File: src/rtl/bk_add_accumulator_pkg.sv
`default_nettype none
// ============================================================================
// bk_add_accumulator_pkg: word type and constants shared by the adder family.
// Revision: 1.0
// ============================================================================
package bk_add_accumulator_pkg;

    localparam int ADD_WIDTH = 32;

    typedef logic [ADD_WIDTH-1:0] word_t;

    localparam word_t ALL_ONES = '1;

endpackage
`default_nettype wire

File: src/rtl/bk_add_accumulator_bkadder.sv
`default_nettype none
// ============================================================================
// BKadderwithcarryselect: 32-bit adder, Brent-Kung 16-bit halves with carry-select upper half.
// Revision: 1.0
// ============================================================================
module BKadderwithcarryselect
    import bk_add_accumulator_pkg::*;
(
    input  word_t a,
    input  word_t b,
    output word_t sum,
    output logic  cout
);

    localparam int HALF = ADD_WIDTH / 2;

    // Returns {carry_out, sum} of a HALF-bit Brent-Kung prefix add.
    function automatic logic [HALF:0] bk_add(input logic [HALF-1:0] x,
                                             input logic [HALF-1:0] y,
                                             input logic            cin);
        logic [HALF-1:0] g;
        logic [HALF-1:0] p;
        logic [HALF-1:0] pp;
        logic [HALF:0]   r;
        pp   = x ^ y;
        p    = pp;
        g    = x & y;
        g[0] = g[0] | (pp[0] & cin);
        for (int d = 1; d < HALF; d = d * 2) begin
            for (int i = 2 * d - 1; i < HALF; i = i + 2 * d) begin
                g[i] = g[i] | (p[i] & g[i-d]);
                p[i] = p[i] & p[i-d];
            end
        end
        for (int d = HALF / 4; d >= 1; d = d / 2) begin
            for (int i = 3 * d - 1; i < HALF; i = i + 2 * d) begin
                g[i] = g[i] | (p[i] & g[i-d]);
                p[i] = p[i] & p[i-d];
            end
        end
        r[0] = pp[0] ^ cin;
        for (int i = 1; i < HALF; i++) begin
            r[i] = pp[i] ^ g[i-1];
        end
        r[HALF] = g[HALF-1];
        return r;
    endfunction

    logic [HALF:0] lo;
    logic [HALF:0] hi0;
    logic [HALF:0] hi1;

    assign lo  = bk_add(a[HALF-1:0],         b[HALF-1:0],         1'b0);
    assign hi0 = bk_add(a[ADD_WIDTH-1:HALF], b[ADD_WIDTH-1:HALF], 1'b0);
    assign hi1 = bk_add(a[ADD_WIDTH-1:HALF], b[ADD_WIDTH-1:HALF], 1'b1);

    assign sum  = {(lo[HALF] ? hi1[HALF-1:0] : hi0[HALF-1:0]), lo[HALF-1:0]};
    assign cout = lo[HALF] ? hi1[HALF] : hi0[HALF];

endmodule
`default_nettype wire

File: src/rtl/bk_add_accumulator.sv
`default_nettype none
// ============================================================================
// bk_add_accumulator: streaming running-sum around the Brent-Kung adder.
// Revision: 1.0
// ============================================================================
module bk_add_accumulator
    import bk_add_accumulator_pkg::*;
#(
    parameter int WIDTH    = ADD_WIDTH,
    parameter int SATURATE = 0,
    parameter int CNT_W    = 8
) (
    input  logic             clk,
    input  logic             rst,
    input  logic             in_valid,
    output logic             in_ready,
    input  logic [WIDTH-1:0] in_data,
    input  logic             in_clear,
    output logic             out_valid,
    input  logic             out_ready,
    output logic [WIDTH-1:0] acc_out,
    output logic             out_carry,
    output logic             carry_sticky,
    output logic [CNT_W-1:0] op_count
);

    logic             in_fire;
    logic             out_fire;
    word_t            add_a;
    word_t            add_sum;
    logic             add_cout;
    logic [CNT_W-1:0] cnt_base;
    logic [CNT_W-1:0] cnt_next;

    // Single output register with no skid: accept only when it is empty or draining.
    assign in_ready = !out_valid || out_ready;
    assign in_fire  = in_valid && in_ready;
    assign out_fire = out_valid && out_ready;

    assign add_a    = in_clear ? '0 : acc_out;
    assign cnt_base = in_clear ? '0 : op_count;
    assign cnt_next = (&cnt_base) ? cnt_base : cnt_base + CNT_W'(1);

    BKadderwithcarryselect u_adder (
        .a    (add_a),
        .b    (in_data),
        .sum  (add_sum),
        .cout (add_cout)
    );

    always_ff @(posedge clk) begin
        if (rst) begin
            acc_out      <= '0;
            out_valid    <= 1'b0;
            out_carry    <= 1'b0;
            carry_sticky <= 1'b0;
            op_count     <= '0;
        end else if (in_fire) begin
            acc_out      <= (SATURATE != 0 && add_cout) ? ALL_ONES : add_sum;
            out_carry    <= add_cout;
            out_valid    <= 1'b1;
            carry_sticky <= (in_clear ? 1'b0 : carry_sticky) | add_cout;
            op_count     <= cnt_next;
        end else if (out_fire) begin
            out_valid <= 1'b0;
        end
    end

endmodule
`default_nettype wire

File: config.mk
export PLATFORM = ihp-sg13g2
export DESIGN_NAME = bk_add_accumulator
export DESIGN_NICKNAME = d
export VERILOG_FILES = /design/src/rtl/bk_add_accumulator_pkg.sv /design/src/rtl/bk_add_accumulator_bkadder.sv /design/src/rtl/bk_add_accumulator.sv
export SDC_FILE = /design/constraint.sdc
export NUM_CORES = 1
export LEC_CHECK = 0
export ABC_CLOCK_PERIOD_IN_PS = 4900
export BUFFER_PORTS_ARGS = -buffer_cell sg13g2_buf_2
export CORE_MARGIN = 30
export CORE_UTILIZATION = 30
export CTS_BUF_LIST = sg13g2_buf_8 sg13g2_buf_16
export DETAILED_ROUTE_END_ITERATION = 8
export PLACE_DENSITY = 0.47
export SLEW_MARGIN = 0
export SYNTH_ARGS = -nofsm -noshare
export SYNTH_HDL_FRONTEND = slang
export SYNTH_SLANG_ARGS = --single-unit
File: constraint.sdc
create_clock -name clk -period 4.9 [get_ports clk]
set_input_delay 0.735 -clock clk [delete_from_list [all_inputs] [get_ports clk]]
set_output_delay 0.735 -clock clk [all_outputs]
set_load 0.05 [all_outputs]
==> metrics, run 1 <==
io pins=~80; WL Metal3=8.654 mm; synth unique cells=38; hold buffers post-CTS=0; DPL Wire Length=15.76 mm; Total GRT Usage=0.05172; power share of the clock group=0.241; yosys warns=1; most common cell after layout, fill and taps aside=o21ai_1; PD cells=114.8 nW/um2; status=finished clean; largest fanout on the critical path=8; Final Setup Violations=0; area grow syn2layout=10.57%; FF/Latch Area=2107 um2; Clock Tree Buf Depth=2; Syn Inst Count=652; crit path kind=input port to flop; post-cts sizing count=0; wirelength, routed=19.60 mm; Max-slew headroom=0.8295; maxcap violations=0; Sw Ratio=0.2800; CTS Sinks=43; gp weighted congestion=0.5114; CP arrival=between 3 and 4 ns; main area contributors after synthesis=dfrbpq_1 26%, o21ai_1 12%, a21oi_1 7.4%, nor2_1 6.4%, nand2_1 5.7%; First-pass DRT Iterations=4; Die W=223.3 um; most used cell, CP=buf_1; maximum clock rate=285.2 MHz; Clk Tree Root Cell=buf_8; die height=around 220 um; most frequent cells in the layout=102 x o21ai_1, 80 x buf_2, 71 x nor2_1; worst hold path type=flop to flop; Post-DRT Antenna Nets=0; CP max stage delay=0.39 ns; Yosys top cell area share=0.2634; Final #Nets=804; # diodes=0; Mapped Area=8000 um2; Via density=approximately 6; Synth area leader=dfrbpq_1; CTS tree=done; synthesized area per cell=12.27 um2; Worst Tran Pin Value=0.4274 ns; I/O Buffers=80; fraction of layout cells with a size suffix above 1=0.1312; Clk Latency, worst-skew pair=0.18 ns; wl on Metal2=10.52 mm; Initial Utilization=0.3025; max-fanout violation count=0; core footprint=26,450 um2; initial antenna violation count=0; Crit. End Element=flop; slowest CP cell=a221oi_1; row count=43; VDD IR-drop max=2.234 mV; Seq pwr share=0.521; crit path cell chain=buf_2 -> buf_1 -> buf_1 -> buf_1 -> nor2b_2 -> a221oi_1 -> nand3_1 -> or4_1 -> o21ai_1 -> and4_2 -> or3_1 -> o21ai_1 -> a221oi_1 -> a22oi_1 -> mux2_2 -> nor4_2; ys flop type=dfrbpq_1; Tcrit/Tclk final=0.7156; Crit path required time=roughly 5 ns; Core Util, Final=0.3344; Comb power frac=0.238; total negative setup slack=0 ns; gr ovfl total=0; # fillers=1,855; Startpoint Class=input port; vias in the first global route=~4,500; Hold WS=0.3229 ns; Multi-input gate area=roughly 5000 um2; H-tree depth=3; largest net degree at the start of global routing=9; clk slew on worst S/H paths=approximately 0.030 ns; Max Slew Vio Count=0; Routed WL per cell=25.45 um; global-route wire length before repair=roughly 30 mm; sequential fraction of the synthesis area=0.2634; Vias=4,654; RSZ-0062 raised after global routing=false; drt drc=0; CTS buffer count=9; Pleak=1.115 uW; final setup skew=0.003557 ns; Post-CTS Setup Bufs=0; wire length on Metal4=427 um; Final Hold Violating Endpoints=0; min Tclk post-route=3.507 ns; Internal=729.9 uW; Synth Register Bits=43; Well Taps=0; Iter 0 DRT Violations=213; NetSw=284.3 uW; Die Area=49,860 um2
critical path, delay by kind of cell:
family          cells  cell delay (ns)
compound gates      5             1.04
buf+inv             4             0.63
mux                 1             0.17
simple gates        6             0.97
metrics by stage:
| step | std cells | setup slack, ns | power (uW) | cell area (um2) |
|---|---|---|---|---|
| 4_1_cts | 770 | 1.423 | 1030 | 8845 |
| 3_3_place_gp | 756 | 1.291 | 772.1 | 8606 |
| 5_1_grt | 770 | 1.200 | 1074 | 8845 |
| 6_report | 770 | 1.393 | 1015 | 8845 |
| 3_5_place_dp | 756 | 1.225 | 776.2 | 8606 |
| 2_1_floorplan | 694 | 2.051 | 720.6 | 8305 |
routing by layer:
metal	vias to the layer above	track usage	share of wire
Metal2	2077	0.1296	0.54
Metal1	2489	-	-
Metal4	0	0	0.022
Metal5	-	0	0
Metal3	88	0.08232	0.44
cells by family (layout without fill, tap and decap cells):
| group | after synthesis | after routing | synth area share |
|---|---|---|---|
| DFF | 43 | 43 | 0.2634 |
| and+or+nand+nor | 256 | 256 | 0.2761 |
| buffers and inverters | 92 | 168 | 0.1132 |
| muxes | 12 | 12 | 0.02745 |
| other | 1 | 43 | 0.0009074 |
| xor gates and xnor gates | 18 | 18 | 0.03267 |
| AOI/OAI and AO/OA | 230 | 230 | 0.2864 |
power groups by stage:
stage / clock network, uW / logic (uW) / registers (uW)
final: 245 / 242 / 529
after global routing: 273 / 268 / 533
after global placement: 0 / 239 / 533
after CTS: 258 / 244 / 529
after detailed placement: 0 / 243 / 534
after floorplan: 0 / 160 / 561
registers in the layout (all words and copies together), names as in the netlist:
signal	cells
out_valid	1
acc_out	32
op_count	8
out_carry	1
carry_sticky	1
cell type report:
type / instances / area share
clock buffer: 9 / 0.02400
inverter: 34 / 0.02154
multi-input combinational: 516 / 0.5631
tie: 43 / 0.03528
sequential: 43 / 0.2382
clock inverter: 5 / 0.003077
timing repair buffer: 120 / 0.1149
synthesized netlist by cell type, types with 3 or more instances:
cell type	number
o21ai_1	102
nor2_1	71
a21oi_1	65
nand2_1	63
dfrbpq_1	43
a22oi_1	32
buf_1	32
inv_1	31
and2_1	18
nand2b_1	18
a221oi_1	17
nor2b_1	15
buf_8	14
nand3_1	13
nor3_1	13
a21o_1	12
mux2_1	11
xor2_1	10
and3_1	8
or2_1	8
xnor2_1	8
buf_4	7
nand3b_1	7
or3_1	7
buf_2	4
nand4_1	4
nor4_1	4
inv_2	3
final timing paths:
check,end,start,depth (start not counted),slack [ns]
max,acc_out[31],in_clear,16,1.39
min,op_count[5],op_count[5],2,0.32
max reg2reg,acc_out[31],acc_out[10],13,2.14
min reg2reg,op_count[5],op_count[5],2,0.32
Note: power is estimated with default switching activity, not from simulation.
==> run 2, diff against run 1 <==
--- a/config.mk
+++ b/config.mk
@@ -5,13 +5,14 @@
 export SDC_FILE = /design/constraint.sdc
 export NUM_CORES = 1
 export LEC_CHECK = 0
-export ABC_CLOCK_PERIOD_IN_PS = 4900
+export ABC_AREA = 1
+export ABC_CLOCK_PERIOD_IN_PS = 2900
 export BUFFER_PORTS_ARGS = -buffer_cell sg13g2_buf_2
 export CORE_MARGIN = 30
 export CORE_UTILIZATION = 30
 export CTS_BUF_LIST = sg13g2_buf_8 sg13g2_buf_16
 export DETAILED_ROUTE_END_ITERATION = 8
-export PLACE_DENSITY = 0.47
+export PLACE_DENSITY = 0.51
 export SLEW_MARGIN = 0
 export SYNTH_ARGS = -nofsm -noshare
 export SYNTH_HDL_FRONTEND = slang
==> constraint.sdc (replaced) <==
create_clock -name clk -period 2.9 [get_ports clk]
set_input_delay 0.435 -clock clk [delete_from_list [all_inputs] [get_ports clk]]
set_output_delay 0.435 -clock clk [all_outputs]
set_load 0.05 [all_outputs]
==> run 2 against run 1 <==
  * Combinational power increased by 46%
  * Die area shrank 25%
  * Clock power up 67%
  * Register-to-register slack lost 2.5 ns
  * The run now ends with setup timing unresolved
  * Area after synthesis down 33%
  * Count of clock-buffer cells in the layout did not move
  * Hold slack got worse by 0.012 ns
  * Routed wire length shrank 34%
  * Setup slack worse by 1.9 ns
  * Non-clock buffer count is 65 higher
  * First-iteration DRC count is 47% lower
  * Cell count shrank 19%
  * Highest routed layer unchanged
==> metrics, run 2 <==
status=finished with violations; violated checks=setup timing; slowest CP cell=o21ai_1; synth unique cells=22; gp weighted congestion=0.5010; drt drc=0; clk slew on worst S/H paths=about 0.030 ns; Max Slew Vio Count=0; Well Taps=0; simple logic cell fraction of the synthesized area=0.2408; Crit. End Element=flop; final setup skew=0.004101 ns; sequential fraction of the synthesis area=0.3937; CTS Sinks=43; DPL Wire Length=10.63 mm; H-tree depth=3; main area contributors after synthesis=dfrbpq_1 39%, a21oi_1 12%, o21ai_1 9.0%, nand3_1 7.5%, inv_1 4.5%; Total GRT Usage=0.04693; Initial Utilization=0.3042; Place WS=-0.7331 ns; # fillers=roughly 1,200; die height=193.6 um; vias in the first global route=between 3,000 and 4,000; Clock Tree Buf Depth=2; CTS tree=done; Synth area leader=dfrbpq_1; hold buffers post-CTS=0; VDD IR-drop max=3.038 mV; I/O Buffers=80; synthesized area per cell=~13 um2; Hold WS=0.3112 ns; largest net degree at the start of global routing=9; final worst slack=-0.5110 ns; Die W=193.6 um; Final Setup Violations=8; Yosys top cell area share=0.3937; Post-DRT Antenna Nets=0; Power Total=1646 uW; PD cells=227.0 nW/um2; max-fanout violation count=0; multiplexer share of the synthesized area=0; row count=35; Via density=4.982; largest fanout on the critical path=7; number of flip-flops in the largest register=32; most common cell in the netlist=a21oi_1; most common cell after layout, fill and taps aside=buf_1; most used cell, CP=nand3_1; Iter 0 DRT Violations=112; CTS buffer count=9; CP max stage delay=0.14 ns; Final Hold Violating Endpoints=0; Routed WL per cell=20.68 um; largest family of logic cells by synthesized area=simple AND/OR/NAND/NOR gates; First-pass DRT Iterations=4; io pins=81; Worst Tran Pin Value=0.1969 ns; Synth Register Bits=43; post-synthesis compound-gate area fraction=0.2255; Vias=a little over 3,000; Reg with most FFs=acc_out; core footprint=17,590 um2; Final Non-Filler Cells=approximately 630; RSZ-0062 raised after global routing=true; Syn Inst Count=approximately 410; crit path kind=input port to flop; Clk Latency, worst-skew pair=around 0.18 ns; most frequent cells in the layout=104 x buf_1, 80 x buf_2, 70 x a21oi_1; Final #Nets=660; Crit path required time=around 3.0 ns; commonest cells in the netlist=72 x a21oi_1, 53 x o21ai_1, 44 x inv_1, 44 x nand3_1, 43 x dfrbpq_1; worst hold path type=flop to flop; Die Area=around 37,000 um2; wirelength, routed=12.95 mm; # diodes=0; Startpoint Class=input port; Pleak=0.6675 uW; global-route wire length before repair=19.77 mm; area grow syn2layout=35.54%; maximum clock rate=293.2 MHz; placed cell count=601; fraction of layout cells with a size suffix above 1=0.1805; xor/xnor share of the synthesized area=0.05697; maxcap violations=0; Tcrit/Tclk final=1.176; ys flop type=dfrbpq_1; initial antenna violation count=0; Mapped Area=5351 um2; Largest regs=acc_out: 32 flops, op_count: 8 flops; yosys warns=1; Max-slew headroom=0.9215; gr ovfl total=0; min Tclk post-route=3.411 ns; Clk Tree Root Cell=buf_8; Core Util, Final=0.4123; CP arrival=3.46 ns
## run 2: cell types whose count changed after synthesis, moves of 17 or more
cell	previous run	this run
nor2_1	71	6
nand2_1	63	32
a22oi_1	32	0
o21ai_1	102	53
buf_1	32	11
and2_1	18	1
nand3_1	13	44
nand2_2	0	17
## run 2: cells by family after synthesis
kind of cell	after synthesis
buffers and inverters	65
other	1
and+or+nand+nor	145
AOI/OAI and AO/OA	130
DFF	43
xor gates and xnor gates	21
## run 2: what timing repair did
action                     4_1_cts  5_1_grt
setup endpoints to repair        9       12
pin swaps                        1        5
setup buffers                    3       10
gates resized for setup          4        2
## run 2: path summary, 6_finish.rpt
path	startpoint	endpoint	slack, ns	cells past startpoint
worst max-delay path	in_clear	out_carry	-0.51	44
worst min-delay path	out_carry	out_carry	0.31	2
worst max register to register	acc_out[0]	out_carry	-0.37	42
worst min register to register	out_carry	out_carry	0.31	2
## run 2: report_power, final
part           switching [uW]  internal [uW]  total [uW]
combinational             225            127         353
sequential               25.3            860         886
clock                     174            234         408
## run 2: worst max-delay path, delay by kind of cell
kind	cells	cell delay [ns]
AO/OA/AOI/OAI	2	0.21
AND/OR/NAND/NOR	40	2.74
buffers and inverters	2	0.09
## run 2: layout make-up
class                           instances  area [um2]  share of cell area
Timing Repair Buffer                  185        1526              0.2104
Clock inverter                          5       27.22            0.003753
Sequential cell                        43        2107              0.2905
Clock buffer                            9       212.3             0.02927
Tie cell                               43       312.1             0.04303
Multi-Input combinational cell        296        2811              0.3875
Inverter                               45       257.6             0.03553
## run 2: per-layer routing
metal	up-vias	GRT usage	wire [um]
Metal5	-	0	0
Metal4	0	0	59
Metal3	18	0.07764	5714
Metal2	1309	0.1138	7174
Metal1	1792	-	-
## run 2: per-stage QoR
step | instance area [um2] | setup TNS [ns]
finish | 7252 | -2.878
detailed placement | 6884 | -5.090
global route | 7252 | -6.981
CTS | 7183 | -2.492
global placement | 6884 | -4.459
floorplan | 5663 | -4.155
==> run 3, diff against run 2 <==
--- a/config.mk
+++ b/config.mk
@@ -9,10 +9,10 @@
 export ABC_CLOCK_PERIOD_IN_PS = 2900
 export BUFFER_PORTS_ARGS = -buffer_cell sg13g2_buf_2
 export CORE_MARGIN = 30
-export CORE_UTILIZATION = 30
+export CORE_UTILIZATION = 50
 export CTS_BUF_LIST = sg13g2_buf_8 sg13g2_buf_16
 export DETAILED_ROUTE_END_ITERATION = 8
-export PLACE_DENSITY = 0.51
+export PLACE_DENSITY = 0.79
 export SLEW_MARGIN = 0
 export SYNTH_ARGS = -nofsm -noshare
 export SYNTH_HDL_FRONTEND = slang
==> run 3 against run 2 <==
  * The run still ends with setup timing unresolved
  * Clock power is 1% lower
  * Die area is 29% lower
  * Highest routed layer unchanged
  * Utilization is 34 points higher
  * Clock skew is 0.00075 ns lower
  * Critical path depth is 2 higher
  * Cell area is 8.6% higher
  * Critical path type unchanged
  * Register-to-register slack worse by 0.59 ns
  * Sequential cell count stayed put
  * Sequential power hardly changed
  * Non-clock buffer count is 62 higher
  * Routed wire length is 29% higher
  * Cell count is 9.9% higher
==> metrics, run 3 (same netlist as run 2, synthesis figures left out) <==
status=finished with violations; violated checks=setup timing; NetSw=463.0 uW; area grow syn2layout=47.24%; Area after DPL=between 6000 and 7000 um2; Final Instance Area=7878 um2; Die W=163.4 um; wirelength, routed=16.76 mm; FF/Latch Area=2107 um2; Post-DRT Antenna Nets=0; Power Total=about 1700 uW; final worst slack=-1.091 ns; maximum clock rate=250.6 MHz; most used cell, CP=nand3_1; CTS tree=done; drt drc=0; RSZ-0062 raised after global routing=true; maxcap violations=0; # fillers=470; worst hold path type=flop to flop; Comb power frac=0.250; final setup skew=~0.0033 ns; Final Hold Violating Endpoints=0; Well Taps=0; Clk Latency, worst-skew pair=0.17 ns; Total GRT Usage=0.09602; Final #Nets=722; gr ovfl total=0; First-pass DRT Iterations=4; placed cell count=594; most common cell after layout, fill and taps aside=buf_1; Max-slew headroom=0.9134; slowest CP cell=nand3_1; Sw Ratio=0.2693; vias in the first global route=4,192; Pleak=0.2244 uW; Internal=1256 uW; Place WS=-0.7615 ns; Reg with most FFs=acc_out; io pins=81; I/O Buffers=80; VDD IR-drop max=3.175 mV; Seq pwr share=0.516; Clk Tree Root Cell=buf_8; largest net degree at the start of global routing=9; Initial Utilization=0.5080; number of flip-flops in the largest register=32; gp weighted congestion=0.5201; fraction of layout cells with a size suffix above 1=0.2078; Clock Tree Buf Depth=2; Tcrit/Tclk final=1.376; # diodes=0; CP max stage delay=0.16 ns; CTS Sinks=43; Final Setup Violations=15; row count=27; Final Non-Filler Cells=approximately 700; largest fanout on the critical path=7; hold buffers post-CTS=0; Routed WL per cell=24.36 um; Crit path required time=2.95 ns; DPL Wire Length=10.37 mm; Largest regs=acc_out: 32 flops, op_count: 8 flops; Worst Tran Pin Value=0.2171 ns; H-tree depth=3; power share of the clock group=0.234; die height=163.4 um; crit path kind=input port to flop; Iter 0 DRT Violations=393; global-route wire length before repair=28.58 mm; Multi-input gate area=a little under 3000 um2; Die Area=roughly 27,000 um2; most frequent cells in the layout=151 x buf_1, 89 x buf_2, 61 x a21oi_1; Startpoint Class=input port; Via density=between 5 and 6; Max Slew Vio Count=0; core footprint=10,530 um2; Crit. End Element=flop; PD cells=218.2 nW/um2; Vias=3,946; clk slew on worst S/H paths=0.03 ns; CP arrival=4.04 ns; CTS buffer count=9; initial antenna violation count=0; min Tclk post-route=3.991 ns; max-fanout violation count=0
==> run 3: cell count changes in the layout (fill, tap and decap cells not counted) <==
cell and change:
buf_1 +47, a21oi_1 -9, a21oi_2 +9, buf_2 +9, nand2_1 -6, nand2_2 +6, buf_8 +5, buf_4 +1
==> run 3: worst paths after layout <==
kind         slack [ns]  cells after the start  startpoint            to
max reg2reg       -0.96                     44  acc_out[0]  carry_sticky
min reg2reg        0.32                      2   out_carry     out_carry
max               -1.09                     46    in_clear  carry_sticky
min                0.32                      2   out_carry     out_carry
==> run 3: power groups by stage <==
stage | Combinational (uW) | Sequential (uW) | Clock, uW
final | 430 | 887 | 402
after global routing | 468 | 891 | 432
after CTS | 433 | 886 | 408
after detailed placement | 344 | 893 | 0
after global placement | 337 | 891 | 0
after floorplan | 152 | 967 | 0
==> run 3: timing repair <==
| action | 4_1_cts | 5_1_grt |
|---|---|---|
| gates cloned | 0 | 0 |
| setup buffers | 194 | 21 |
| gates resized for setup | 7 | 36 |
| endpoints found under the setup margin | 9 | 19 |
| pin swaps | 5 | 10 |
==> run 3: layout make-up <==
type	instances	share of cell area
multi-input cells	296	0.3657
flip-flops and latches	43	0.2674
repair buffers	247	0.2642
tie cells	43	0.03961
inverters	45	0.03270
clock buffers	9	0.02695
clock inverters	5	0.003455
==> run 3: critical path, delay by kind of cell <==
family | cells | cell delay [ns]
compound gates | 2 | 0.21
buf+inv | 4 | 0.27
simple gates | 40 | 3.11
==> run 3: stage by stage <==
step / util / setup TNS (ns) / hold slack (ns)
floorplan: - / -4.155 / 0.4315
global placement: 0.6489 / -3.310 / 0.2984
detailed placement: 0.6489 / -5.227 / 0.3047
CTS: 0.8033 / -6.918 / 0.3139
global route: 0.7480 / -14.32 / 0.3387
finish: 0.7480 / -10.08 / 0.3181
==> run 3: routing by layer <==
metal | wire (um) | track usage | part of all wire | up-vias
Metal1 | - | - | - | 1925
Metal3 | 6332 | 0.1188 | 0.38 | 231
Metal2 | 8727 | 0.2523 | 0.52 | 1790
Metal5 | 0 | 0 | 0 | -
Metal4 | 1703 | 0.03227 | 0.10 | 0
